[src/rtl/seq_div_pkg.sv]
// Shared definitions for the iterative restoring divider: FSM state encoding
// and the constant function that sizes the iteration counter.
package seq_div_pkg;

   typedef enum logic [1:0] {
      SEQ_DIV_IDLE = 2'd0,
      SEQ_DIV_BUSY = 2'd1,
      SEQ_DIV_DONE = 2'd2
   } state_t;

   // ceil(log2(w+1)): enough bits for a counter that must hold the value w
   function automatic int cnt_width(input int w);
      int r;
      r = 0;
      for (int i = 0; i < 31; i++) begin
         if ((1 << i) < (w + 1)) r = i + 1;
      end
      return r;
   endfunction

endpackage

[src/rtl/seq_div_step.sv]
// One combinational restoring-division step: shift in the next dividend bit,
// trial-subtract the divisor and keep the difference if it did not go negative.
module seq_div_step #(
   parameter int WIDTH = 16
) (
   input  logic [WIDTH:0]   rem_in,
   input  logic [WIDTH-1:0] divisor,
   input  logic             dividend_bit,
   output logic [WIDTH:0]   rem_out,
   output logic             quotient_bit
);

   logic [WIDTH:0] shifted;

   // A set top bit means the shifted value exceeds any WIDTH-bit divisor.
   assign shifted      = {rem_in[WIDTH-1:0], dividend_bit};
   assign quotient_bit = rem_in[WIDTH] | (shifted >= {1'b0, divisor});
   assign rem_out      = quotient_bit ? (shifted - {1'b0, divisor}) : shifted;

endmodule

[src/rtl/seq_div.sv]
// Iterative restoring divider, one quotient bit per clock, valid/ready on both sides.
// Define SEQ_DIV_SIGNED_EN for two's-complement operands (magnitude core plus sign fix-up).
module seq_div
   import seq_div_pkg::*;
#(
   parameter int WIDTH = 16
) (
   input  logic             clk,
   input  logic             rst_n,
   input  logic             in_valid,
   output logic             in_ready,
   input  logic [WIDTH-1:0] dividend,
   input  logic [WIDTH-1:0] divisor,
   output logic             out_valid,
   input  logic             out_ready,
   output logic [WIDTH-1:0] quotient,
   output logic [WIDTH-1:0] remainder,
   output logic             div_by_zero
);

   localparam int CNT_W = cnt_width(WIDTH);

   state_t           state;
   state_t           state_nxt;
   logic [CNT_W-1:0] cnt;
   logic [WIDTH:0]   rem;
   logic [WIDTH:0]   rem_nxt;
   logic [WIDTH-1:0] dvd_sh;
   logic [WIDTH-1:0] dvs;
   logic [WIDTH-1:0] dvd_mag;
   logic [WIDTH-1:0] dvs_mag;
   logic [WIDTH-1:0] q_raw;
   logic [WIDTH-1:0] r_raw;
   logic [WIDTH-1:0] q_fin;
   logic [WIDTH-1:0] r_fin;
   logic             q_bit;
   logic             accept;
   logic             drain;
   logic             last_step;
`ifdef SEQ_DIV_SIGNED_EN
   logic             neg_q;
   logic             neg_r;
`endif

   assign in_ready  = (state == SEQ_DIV_IDLE);
   assign accept    = in_valid && in_ready;
   assign drain     = out_valid && out_ready;
   assign last_step = (state == SEQ_DIV_BUSY) && (cnt == CNT_W'(WIDTH - 1));

   // The dividend register doubles as the quotient shift register.
   assign q_raw = {dvd_sh[WIDTH-2:0], q_bit};
   assign r_raw = rem_nxt[WIDTH-1:0];

   seq_div_step #(
      .WIDTH(WIDTH)
   ) u_step (
      .rem_in      (rem),
      .divisor     (dvs),
      .dividend_bit(dvd_sh[WIDTH-1]),
      .rem_out     (rem_nxt),
      .quotient_bit(q_bit)
   );

   always_comb begin
      dvd_mag = dividend;
      dvs_mag = divisor;
      q_fin   = q_raw;
      r_fin   = r_raw;
`ifdef SEQ_DIV_SIGNED_EN
      if (dividend[WIDTH-1]) dvd_mag = -dividend;
      if (divisor[WIDTH-1])  dvs_mag = -divisor;
      if (neg_q)             q_fin   = -q_raw;
      if (neg_r)             r_fin   = -r_raw;
`endif
   end

   always_comb begin
      state_nxt = state;
      case (state)
         SEQ_DIV_IDLE: if (accept) state_nxt = (divisor == '0) ? SEQ_DIV_DONE : SEQ_DIV_BUSY;
         SEQ_DIV_BUSY: if (last_step) state_nxt = SEQ_DIV_DONE;
         SEQ_DIV_DONE: if (drain) state_nxt = SEQ_DIV_IDLE;
         default:      state_nxt = SEQ_DIV_IDLE;
      endcase
   end

   always_ff @(posedge clk or negedge rst_n) begin
      if (!rst_n) state <= SEQ_DIV_IDLE;
      else        state <= state_nxt;
   end

   // Results load only on DONE entry; out_valid follows one cycle later.
   always_ff @(posedge clk or negedge rst_n) begin
      if (!rst_n) begin
         cnt         <= '0;
         rem         <= '0;
         dvd_sh      <= '0;
         dvs         <= '0;
         quotient    <= '0;
         remainder   <= '0;
         div_by_zero <= 1'b0;
         out_valid   <= 1'b0;
`ifdef SEQ_DIV_SIGNED_EN
         neg_q       <= 1'b0;
         neg_r       <= 1'b0;
`endif
      end else begin
         out_valid <= (state == SEQ_DIV_DONE) && !drain;
         if (accept) begin
            cnt    <= '0;
            rem    <= '0;
            dvd_sh <= dvd_mag;
            dvs    <= dvs_mag;
`ifdef SEQ_DIV_SIGNED_EN
            neg_q  <= dividend[WIDTH-1] ^ divisor[WIDTH-1];
            neg_r  <= dividend[WIDTH-1];
`endif
            if (divisor == '0) begin
               quotient    <= '1;
               remainder   <= dividend;
               div_by_zero <= 1'b1;
            end
         end else if (state == SEQ_DIV_BUSY) begin
            rem    <= rem_nxt;
            dvd_sh <= q_raw;
            cnt    <= cnt + CNT_W'(1);
            if (last_step) begin
               quotient    <= q_fin;
               remainder   <= r_fin;
               div_by_zero <= 1'b0;
            end
         end
      end
   end

endmodule

[config.mk]
export PLATFORM = ihp-sg13g2
export DESIGN_NAME = seq_div
export DESIGN_NICKNAME = d
export VERILOG_FILES = /design/src/rtl/seq_div_pkg.sv /design/src/rtl/seq_div_step.sv /design/src/rtl/seq_div.sv
export SDC_FILE = /design/constraint.sdc
export NUM_CORES = 1
export LEC_CHECK = 0
export BUFFER_PORTS_ARGS = -buffer_cell sg13g2_buf_2
export CORE_ASPECT_RATIO = 1.25
export CORE_MARGIN = 20
export CORE_UTILIZATION = 38
export CTS_CLUSTER_DIAMETER = 40
export DETAILED_ROUTE_END_ITERATION = 8
export PLACE_DENSITY_LB_ADDON = 0.08
export SKIP_LAST_GASP = 1
export SLEW_MARGIN = 20
export SYNTH_ARGS = -nofsm -noshare
export SYNTH_HDL_FRONTEND = slang
export SYNTH_SLANG_ARGS = --single-unit
[constraint.sdc]
create_clock -name clk -period 2.01 [get_ports clk]
set_clock_uncertainty 0.1 [all_clocks]
set_input_delay 0.201 -clock clk [delete_from_list [all_inputs] [get_ports clk]]
set_output_delay 0.201 -clock clk [all_outputs]
set_load 0.005 [all_outputs]
==> summary.txt, run 1 <==
Run status
  – Run status: finished with violations
  – Violated checks: fanout limit

Final layout
  – # diodes: 0
  – Fin nets: 790
  – Area grow syn2layout: 24.36%
  – Post-route design area: 11570 um^2
  – Fill count: 1407
  – Non-filler cells, final: 758
  – Area of the multi-input gates: 4195 um^2
  – Share of cells above drive strength 1: 17.68%
  – Final core occ: 48.70%
  – Seq. cell area: 4414 um^2

Power and ir drop
  – Psw: 3323 uW
  – PD cells: 883.1 nW/um^2
  – Clock power frac: 17.5%
  – Sequential share of power: 40.6%
  – Leakage power total: 0.8340 uW
  – Net Sw Frac: 32.52%
  – Comb pwr share: 41.9%
  – Design internal power: 6894 uW
  – Max IR drop VDD: 9339 uV

Global routing
  – Initial antenna violation count: 0
  – Largest net degree at the start of global routing: 17
  – First-pass GRT wire length: 33190 um
  – GRT Total Usage: 7.625%
  – Number of global-route vias before repair: 4806
  – GRT overflow: 0

Floorplan
  – Die W: 180.0 um
  – Die H: 214.9 um
  – Core area: 23760 um^2
  – Well Taps: 0
  – Die area: 38680 um^2
  – IO Pins: 71
  – Row count: 45
  – Initial Util: 39.16%

Setup path
  – Reg2reg path depth: 10
  – Critical Path RT: 2.08 ns
  – CP Capture Type: register
  – CP startpoint: dvs[1]
  – Crit path kind: reg2reg
  – CP startpoint kind: register
  – Worst R2R End: remainder[14]
  – R2R Setup Slk: 0.02 ns
  – Reg2Reg Launch Point: dvs[1]
  – Crit-path max FO: 6
  – Worst EP arrival: 2.06 ns

Run
  – Max Cap Viol: 0

Drt
  – Wire length on Metal4: 334 um
  – DRT Metal2 WL: 11910 um
  – Via Count: 4646
  – Detail Route Antenna Nets: 0
  – First drt pass iteration count: 4
  – Remaining DRCs: 0
  – Initial DRC count: 160
  – Final wirelength: 21710 um
  – Avg Vias per Cell: 6.129
  – Metal3 wire length: 9465 um
  – Drt wl/cell: 28.64 um

Hold path
  – Worst hold path type: in2reg
  – Worst hold endpoint: dvs[14]
  – Hold path start: divisor[14]
  – Hold path cells: 2

Timing
  – Post-route minimum period: 1.987 ns
  – FMAX: 0.5032 GHz
  – Max_slew headroom: 88.42%
  – Worst-Margin Slew: 0.2904 ns
  – Final hold vios: 0
  – RSZ-0062 raised after global routing: yes
  – Slew Viols, Final: 0
  – Fin crit share: 98.88%
  – Max-fanout violation count: 1
  – Final setup fails: 0

Logic synthesis
  – Synth top area share: 47.39%
  – Synthesized area per cell: 15.99 um^2
  – Synth unique cells: 33
  – Synth Register Bits: 90
  – Synth top area cells: dfrbpq_1 (47%), nand2_1 (5.3%), a22oi_1 (4.2%)
  – Register area share after synthesis: 47.39%
  – Post-synth top flop: dfrbpq_1
  – Yosys warnings: 1
  – Syn nets: 618
  – Mapped Cells: 582
  – Leading area contributor after synthesis: dfrbpq_1
  – Synth Cell Area: 9304 um^2

Clocking
  – TritonCTS Buffers: 17
  – H-tree depth reported by CTS: 4
  – CTS Root Cell: buf_8
  – Worst-Skew Late Latency: 0.30 ns
  – Clock buffer depth: 2
  – CTS tree: done
  – # clock sinks: 90
  – Register clock-pin slew on the reported worst setup and hold paths: 0.03 ns

Placed design
  – Gpl congestion: 0.4968
  – Cells after DPL: 698
  – Placed instance area: 10180 um^2
  – DP HPWL: 16870 um
  – PortBufs: 70
-- power groups by stage --
stage                     clock (uW)  combinational [uW]  sequential (uW)
final                           1780                4280             4150
after global routing            1890                4780             4250
after CTS                       1810                4060             4150
after detailed placement           0                3990             4170
after global placement             0                3910             4150
after floorplan                    0                3020             4020
-- synth_stat cells, types with 2 or more instances --
| master | count |
|---|---|
| a21o_1 | 4 |
| xor2_1 | 5 |
| and3_1 | 3 |
| o21ai_1 | 35 |
| a22oi_1 | 36 |
| nand2_1 | 68 |
| a21oi_1 | 25 |
| nand2b_1 | 16 |
| nand2b_2 | 3 |
| buf_4 | 6 |
| nor2_1 | 22 |
| buf_1 | 32 |
| mux2_1 | 15 |
| nand4_1 | 18 |
| a221oi_1 | 12 |
| nor3_1 | 18 |
| nor4_1 | 9 |
| nand3_1 | 34 |
| buf_8 | 6 |
| nand3b_1 | 2 |
| dfrbpq_1 | 90 |
| nor2b_1 | 13 |
| or3_1 | 2 |
| xnor2_1 | 24 |
| nor4_2 | 3 |
| buf_2 | 3 |
| nor3_2 | 10 |
| or2_1 | 10 |
| or4_1 | 9 |
| inv_1 | 46 |
-- worst max path at each step --
stage | endpoint | depth (start not counted) | slack (ns)
6_report | remainder[14] | 10 | 0.02
5_1_grt | remainder[8] | 10 | -0.17
4_1_cts | remainder[14] | 10 | 0.02
3_5_place_dp | rem[2] | 10 | -0.04
3_3_place_gp | remainder[2] | 10 | 0.07
2_1_floorplan | remainder[4] | 11 | 0.08
-- worst max-delay path, stage by stage (launching register included) --
cell and delay [ns]:
dfrbpq_2 0.19, nand2b_2 0.11, a221oi_1 0.22, o21ai_1 0.19
a221oi_1 0.22, or4_1 0.18, a21oi_2 0.12, buf_8 0.12
or2_1 0.15, or4_1 0.22, nand4_1 0.05
-- metrics by stage --
| stage | setup slack [ns] | hold WS [ns] | TNS [ns] | power, uW |
|---|---|---|---|---|
| finish | 0.02258 | 0.01017 | 0 | 10220 |
| global route | -0.1717 | 0.003130 | -2.737 | 10920 |
| CTS | 0.02187 | 0.002146 | 0 | 10020 |
| detailed placement | -0.03783 | 0.1774 | -0.07035 | 8158 |
| global placement | 0.06548 | 0.1711 | 0 | 8056 |
| floorplan | 0.08044 | 0.1671 | 0 | 7033 |
-- state kept, by name, indices dropped and copies added (netlist names), 2 cells and up --
| name | count |
|---|---|
| dvd_sh | 16 |
| remainder | 16 |
| dvs | 16 |
| cnt | 5 |
| quotient | 16 |
| rem | 17 |
| state | 2 |
-- layout make-up --
type | count | share of cell area (%)
Sequential cell | 90 | 38.15
Multi-Input combinational cell | 399 | 36.26
Timing Repair Buffer | 200 | 16.65
Clock buffer | 17 | 6.476
Inverter | 46 | 2.180
Clock inverter | 6 | 0.2823
-- layout by cell type, fill, tap and decap left out, types with 5 or more instances in the layout --
| cell | synthesis | routed |
|---|---|---|
| a21oi_1 | 25 | 25 |
| buf_16 | 0 | 16 |
| dlygate4sd3_1 | 0 | 24 |
| a22oi_1 | 36 | 36 |
| nand2b_1 | 16 | 16 |
| buf_2 | 3 | 80 |
| buf_1 | 32 | 88 |
| a221oi_1 | 12 | 12 |
| nand4_1 | 18 | 18 |
| or2_1 | 10 | 10 |
| xor2_1 | 5 | 5 |
| inv_1 | 46 | 51 |
| nor4_1 | 9 | 8 |
| buf_8 | 6 | 7 |
| nor3_1 | 18 | 17 |
| nand3_1 | 34 | 34 |
| xnor2_1 | 24 | 24 |
| o21ai_1 | 35 | 35 |
| mux2_1 | 15 | 14 |
| nor2b_1 | 13 | 12 |
| nor3_2 | 10 | 11 |
| nand2_1 | 68 | 68 |
| dfrbpq_1 | 90 | 87 |
| or4_1 | 9 | 9 |
| nor2_1 | 22 | 18 |
-- layer usage --
layer   global-route usage [%]  vias up  part of all wire (%)
Metal5                       0        -                     0
Metal4                       0        0                   1.5
Metal3                   11.86       41                    44
Metal2                   19.40     2156                    55
Metal1                       -     2449                     -
-- cells by family after synthesis --
family / synth area share [%]
mux: 2.926
buf+inv: 7.938
compound gates: 12.62
flops: 47.39
xor+xnor: 4.525
simple gates: 24.59
-- what timing repair did --
item	4_1_cts	5_1_grt
endpoints found under the hold margin	23	1
pin swaps	2	45
resized for setup	1	21
setup buffers	2	12
setup endpoints to repair	4	42
hold buffers	23	1
Power figures use the tool's default switching activity.
==> inputs of run 2 (changes only) <==
- CORE_UTILIZATION: 38 -> 53
- GPL_TIMING_DRIVEN: not set -> 1
==> summary.txt, run 2 (synthesis results as in run 1) <==
Run status
  – Run status: finished with violations
  – Violated checks: fanout limit

Drt
  – Drt wl/cell: 26.67 um (-6.9%)
  – Initial DRC count: 267 (+67%)
  – Detail Route Antenna Nets: 0 (unchanged)
  – Via Count: 4769 (+2.6%)
  – Avg Vias per Cell: 6.325 (+3.2%)
  – First drt pass iteration count: 5 (+1)
  – Final wirelength: 20110 um (-7.4%)
  – Remaining DRCs: 0 (unchanged)

Global routing
  – Initial antenna violation count: 0 (unchanged)
  – Number of global-route vias before repair: 4705 (-2.1%)
  – First-pass GRT wire length: 30930 um (-6.8%)
  – Largest net degree at the start of global routing: 17 (unchanged)
  – GRT overflow: 0 (unchanged)
  – GRT Total Usage: 8.997% (+1.4 points)

Clocking
  – Clock buffer depth: 2 (unchanged)
  – CTS tree: done
  – H-tree depth reported by CTS: 4 (unchanged)
  – Worst-Skew Late Latency: 0.30 ns (about the same)
  – CTS Root Cell: buf_8
  – Register clock-pin slew on the reported worst setup and hold paths: 0.03 ns (about the same)
  – # clock sinks: 90 (unchanged)
  – TritonCTS Buffers: 17 (unchanged)

Power and ir drop
  – PnR Total Power: 10110 uW (-1.1%)
  – Leakage power total: 0.4236 uW (-49%)
  – PD cells: 878.0 nW/um^2 (-0.58%)
  – Max IR drop VDD: 18730 uV (+100%)

Floorplan
  – Well Taps: 0 (unchanged)
  – Initial Util: 54.86% (+16 points)
  – Core area: 16960 um^2 (-29%)
  – Row count: 38 (-16%)
  – Die area: 29820 um^2 (-23%)
  – Die W: 158.5 um (-12%)
  – IO Pins: 71 (unchanged)
  – Die H: 188.1 um (-12%)

Setup path
  – Critical Path RT: 2.09 ns (about the same)
  – CP startpoint kind: register
  – Crit-path max FO: 7 (+1)
  – Worst EP arrival: 2.05 ns (about the same)
  – CP Capture Type: register
  – Crit path kind: reg2reg

Final layout
  – Post-route design area: 11510 um^2 (-0.50%)
  – Share of cells above drive strength 1: 17.77% (+0.094 points)
  – Most common cell after layout, fill and taps aside: buf_1
  – Area grow syn2layout: 23.73%
  – Fin nets: 786 (-0.51%)
  – # diodes: 0 (unchanged)
  – Non-filler cells, final: 754 (-0.53%)
  – Commonest cells after routing, fill and taps aside: buf_1 (87), dfrbpq_1 (84), buf_2 (78)
  – Largest register by flop count: rem
  – Largest register FFs: 17 (unchanged)

Placed design
  – Placed instance area: 10170 um^2 (-0.11%)
  – DP HPWL: 15540 um (-7.9%)
  – Gpl congestion: 0.5408 (+8.9%)
  – Cells after DPL: 696 (-0.29%)
  – PortBufs: 70 (unchanged)

Timing
  – FMAX: 0.5053 GHz (+0.43%)
  – Slew Viols, Final: 0 (unchanged)
  – Max-fanout violation count: 1 (unchanged)
  – Final hold vios: 0 (unchanged)
  – Fin crit share: 98.46% (-0.42 points)
  – Final setup fails: 0 (unchanged)
  – RSZ-0062 raised after global routing: yes
  – Post-route minimum period: 1.979 ns (-0.008464 ns)
  – Worst-Margin Slew: 0.3406 ns (+0.05012 ns)
  – Max_slew headroom: 86.42% (-2.0 points)
  – Hold slack final: 0.009273 ns (-0.0008927 ns)

Hold path
  – Worst hold path type: in2reg

Run
  – Max Cap Viol: 0 (unchanged)
## run 2: metal layers
layer   up-vias  part of all wire [%]  GRT usage, %  wire length [um]
Metal3      117                    43         13.49              8572
Metal4        0                   3.0        0.1211               607
Metal2     2213                    54         23.61             10930
Metal1     2439                     -             -                 -
Metal5        -                     0             0                 0
## run 2: layout make-up
cell class,instances,area [um^2]
multi-input cells,399,4189
repair buffers,196,1867
clock inverters,6,32.66
clock buffers,17,749.3
fillers,820,5449
flip-flops and latches,90,4420
inverters,46,254.0
## run 2: path summary, 6_finish.rpt
| kind | startpoint | to | slack [ns] | cells after the start |
|---|---|---|---|---|
| min in group asynchronous | rst_n | cnt[4] | 0.05 | 1 |
| hold reg to reg | quotient[9] | quotient[9] | 0.18 | 2 |
| setup / recovery | rem[10] | remainder[2] | 0.03 | 10 |
| hold / removal | divisor[11] | dvs[11] | 0.009 | 2 |
| max in group asynchronous | rst_n | dvd_sh[8] | 1.17 | 4 |
| setup reg to reg | rem[10] | remainder[2] | 0.03 | 10 |
## run 2: critical path: stages, from the launching register on
cell and delay [ns]:
dfrbpq_1 0.23, nand2b_2 0.15, and4_2 0.15, a221oi_1 0.15, o21ai_1 0.11, or4_1 0.29
nor4_2 0.21, buf_4 0.19, nor3_1 0.08, or4_1 0.17, nand4_1 0.05
## run 2: power breakdown
| part | switching, uW | internal [uW] | total, uW |
|---|---|---|---|
| Sequential | 463 | 3720 | 4190 |
| Clock | 556 | 1200 | 1760 |
| Combinational | 2240 | 1930 | 4170 |
## run 2: per-stage QoR
stage	TNS (ns)	worst slack, ns	utilization (%)
after floorplan	0	0.08044	-
after global placement	0	0.1023	59.96
after detailed placement	0	0.02003	59.96
after CTS	0	0.005361	66.59
after global routing	-0.3621	-0.04958	67.88
final	0	0.03104	67.88
## run 2: repair_timing
item | 4_1_cts | 5_1_grt
endpoints found under the setup margin | 0 | 32
hold buffers | 21 | 2
hold endpoints to repair | 21 | 2
gates resized for setup | 0 | 20
setup buffers | 0 | 14
==> inputs of run 3 (changes only) <==
- CORE_ASPECT_RATIO: 1.25 -> 2
==> summary.txt, run 3 (synthesis results as in run 1) <==
Global routing
  – GRT overflow: 0 (unchanged)
  – Largest net degree at the start of global routing: 17 (unchanged)
  – First-pass GRT wire length: 32460 um (+5.0%)
  – Initial antenna violation count: 0 (unchanged)
  – Number of global-route vias before repair: 4690 (-0.32%)
  – GRT Total Usage: 9.827% (+0.83 points)

Floorplan
  – Die H: 227.4 um (+21%)
  – Well Taps: 0 (unchanged)
  – Initial Util: 55.07% (+0.21 points)
  – Row count: 48 (+26%)
  – Die W: 133.7 um (-16%)
  – Die area: 30400 um^2 (+1.9%)
  – Core area: 16900 um^2 (-0.39%)
  – IO Pins: 71 (unchanged)

Clocking
  – CTS tree: done
  – Register clock-pin slew on the reported worst setup and hold paths: 0.03 ns (about the same)
  – CTS Root Cell: buf_8
  – Worst-Skew Late Latency: 0.30 ns (about the same)
  – Clock buffer depth: 2 (unchanged)
  – TritonCTS Buffers: 17 (unchanged)
  – # clock sinks: 90 (unchanged)
  – H-tree depth reported by CTS: 4 (unchanged)

Drt
  – Drt wl/cell: 27.98 um (+4.9%)
  – First drt pass iteration count: 4 (-1)
  – Final wirelength: 21350 um (+6.1%)
  – Avg Vias per Cell: 6.330 (about the same)
  – Detail Route Antenna Nets: 0 (unchanged)
  – Remaining DRCs: 0 (unchanged)
  – Initial DRC count: 323 (+21%)
  – Via Count: 4830 (+1.3%)

Power and ir drop
  – PD cells: 896.1 nW/um^2 (+2.1%)
  – Max IR drop VDD: 9232 uV (-51%)
  – Net Sw Frac: 32.86% (+0.59 points)
  – Sequential share of power: 40.3% (-1.1 points)
  – Psw: 3396 uW (+4.1%)
  – Clock power frac: 17.0% (-0.4 points)
  – Design internal power: 6938 uW (+1.3%)
  – Comb pwr share: 42.6% (+1.4 points)
  – Leakage power total: 0.4133 uW (-2.4%)

Final layout
  – Fin nets: 795 (+1.1%)
  – Largest register by flop count: rem
  – Post-route design area: 11530 um^2 (+0.17%)
  – Share of cells above drive strength 1: 18.48% (+0.71 points)
  – Largest register FFs: 17 (unchanged)
  – Area grow syn2layout: 23.95%
  – Commonest cells after routing, fill and taps aside: buf_1 (99), buf_2 (84), dfrbpq_1 (83)
  – Fill count: 831 (+1.3%)
  – Most common cell after layout, fill and taps aside: buf_1
  – # diodes: 0 (unchanged)

Placed design
  – DP HPWL: 16800 um (+8.1%)
  – Gpl congestion: 0.5315 (-1.7%)
  – PortBufs: 70 (unchanged)
  – Placed instance area: 10220 um^2 (+0.48%)

Setup path
  – Worst R2R End: remainder[0]
  – Slowest cell on crit path: a221oi_1
  – Worst EP arrival: 2.10 ns (+0.05 ns)
  – Worst-path cell chain: nand2b_2, a221oi_1, o21ai_1, buf_4, a221oi_1, or4_1, a21oi_2, buf_1, nor3_2, mux2_1, nand3_1
  – Crit path kind: reg2reg
  – Crit-path max FO: 8 (+1)
  – CP max stage delay: 0.23 ns (-0.06 ns)
  – Crit path max-delay family: compound AO/OA/AOI/OAI gates
  – CP startpoint: dvs[1]
  – CP Depth: 11 (+1)
  – Critical Path RT: 2.09 ns (about the same)
  – CP endpoint: remainder[0]
  – R2R Setup Slk: -0.02 ns (-0.05 ns)
  – Reg2Reg Launch Point: dvs[1]
  – Most common cell on crit path: a221oi_1
  – Worst path bufs/invs: 2 (+1)
  – CP startpoint kind: register
  – Reg2reg path depth: 11 (+1)
  – CP Capture Type: register

Timing
  – RSZ-0062 raised after global routing: yes
  – Max_slew headroom: 86.12% (-0.30 points)
  – Hold slack final: 0.01345 ns (+0.004173 ns)
  – Post-route minimum period: 2.026 ns (+0.04668 ns)
  – Worst-Margin Slew: 0.3480 ns (+0.007460 ns)
  – Setup WS post-layout: -0.01563 ns (-0.04668 ns)
  – Final hold vios: 0 (unchanged)
  – FMAX: 0.4937 GHz (-2.3%)
  – Final setup fails: 2 (+2)
  – Fin crit share: 100.8% (+2.3 points)
  – Slew Viols, Final: 0 (unchanged)
  – Max-fanout violation count: 1 (unchanged)

Run status
  – Violated checks: fanout limit, setup timing
  – Run status: finished with violations

Run
  – Max Cap Viol: 0 (unchanged)

Hold path
  – Worst hold path type: in2reg
-- run 3: power groups by stage --
stage          logic, uW  clock network, uW  registers, uW
2_1_floorplan       3020                  0           4020
3_3_place_gp        3970                  0           4140
3_5_place_dp        4070                  0           4170
4_1_cts             4210               1780           4150
5_1_grt             4880               1850           4250
6_report            4400               1760           4170
-- run 3: worst reg2reg max path: cells and delay by family (launching register included) --
kind | cells | stage delay, ns
muxes | 1 | 0.20
buffers and inverters | 2 | 0.25
AOI/OAI and AO/OA | 4 | 0.68
DFF | 1 | 0.19
and+or+nand+nor | 4 | 0.49
-- run 3: metrics by stage --
step | std cells | setup WS, ns | utilization [%] | power (uW) | TNS (ns)
after floorplan | 582 | 0.08044 | - | 7033 | 0
after global placement | 706 | 0.03396 | 60.48 | 8106 | 0
after detailed placement | 706 | -0.03888 | 60.48 | 8241 | -0.1848
after CTS | 750 | -0.01724 | 66.82 | 10140 | -0.02724
after global routing | 763 | -0.1385 | 68.26 | 10980 | -2.323
final | 763 | -0.01563 | 68.26 | 10330 | -0.02203
-- run 3: repair_timing --
item                                   in CTS  in global routing
setup buffers                               7                  9
endpoints found under the hold margin      14                  4
setup endpoints to repair                  27                 34
hold buffers                               14                  4
gates resized for setup                     5                 20
pin swaps                                   9                 30
-- run 3: how the worst min path moves through the flow --
stage	start	end	slack (ns)	cells after the start
final	dividend[0]	remainder[0]	0.01	3
after detailed placement	out_valid	out_valid	0.17	1
after floorplan	out_valid	out_valid	0.17	1
after global routing	divisor[11]	dvs[11]	-0.001	2
after global placement	out_valid	out_valid	0.17	1
after CTS	divisor[6]	dvs[6]	0.00003	2
-- run 3: cell type report --
| class | count | area, um^2 | share of cell area, % |
|---|---|---|---|
| sequential | 90 | 4422 | 38.34 |
| multi-input combinational | 399 | 4200 | 36.42 |
| timing repair buffer | 205 | 1872 | 16.24 |
| clock buffer | 17 | 749.3 | 6.498 |
| inverter | 46 | 255.8 | 2.218 |
| clock inverter | 6 | 32.66 | 0.2832 |
-- run 3: per-layer routing --
| layer | global-route usage, % | up-vias | wire length, um |
|---|---|---|---|
| Metal3 | 13.14 | 194 | 8338 |
| Metal4 | 0.3724 | 4 | 1298 |
| Metal1 | - | 2467 | - |
| Metal5 | 0 | - | 30 |
| Metal2 | 27.65 | 2165 | 11680 |
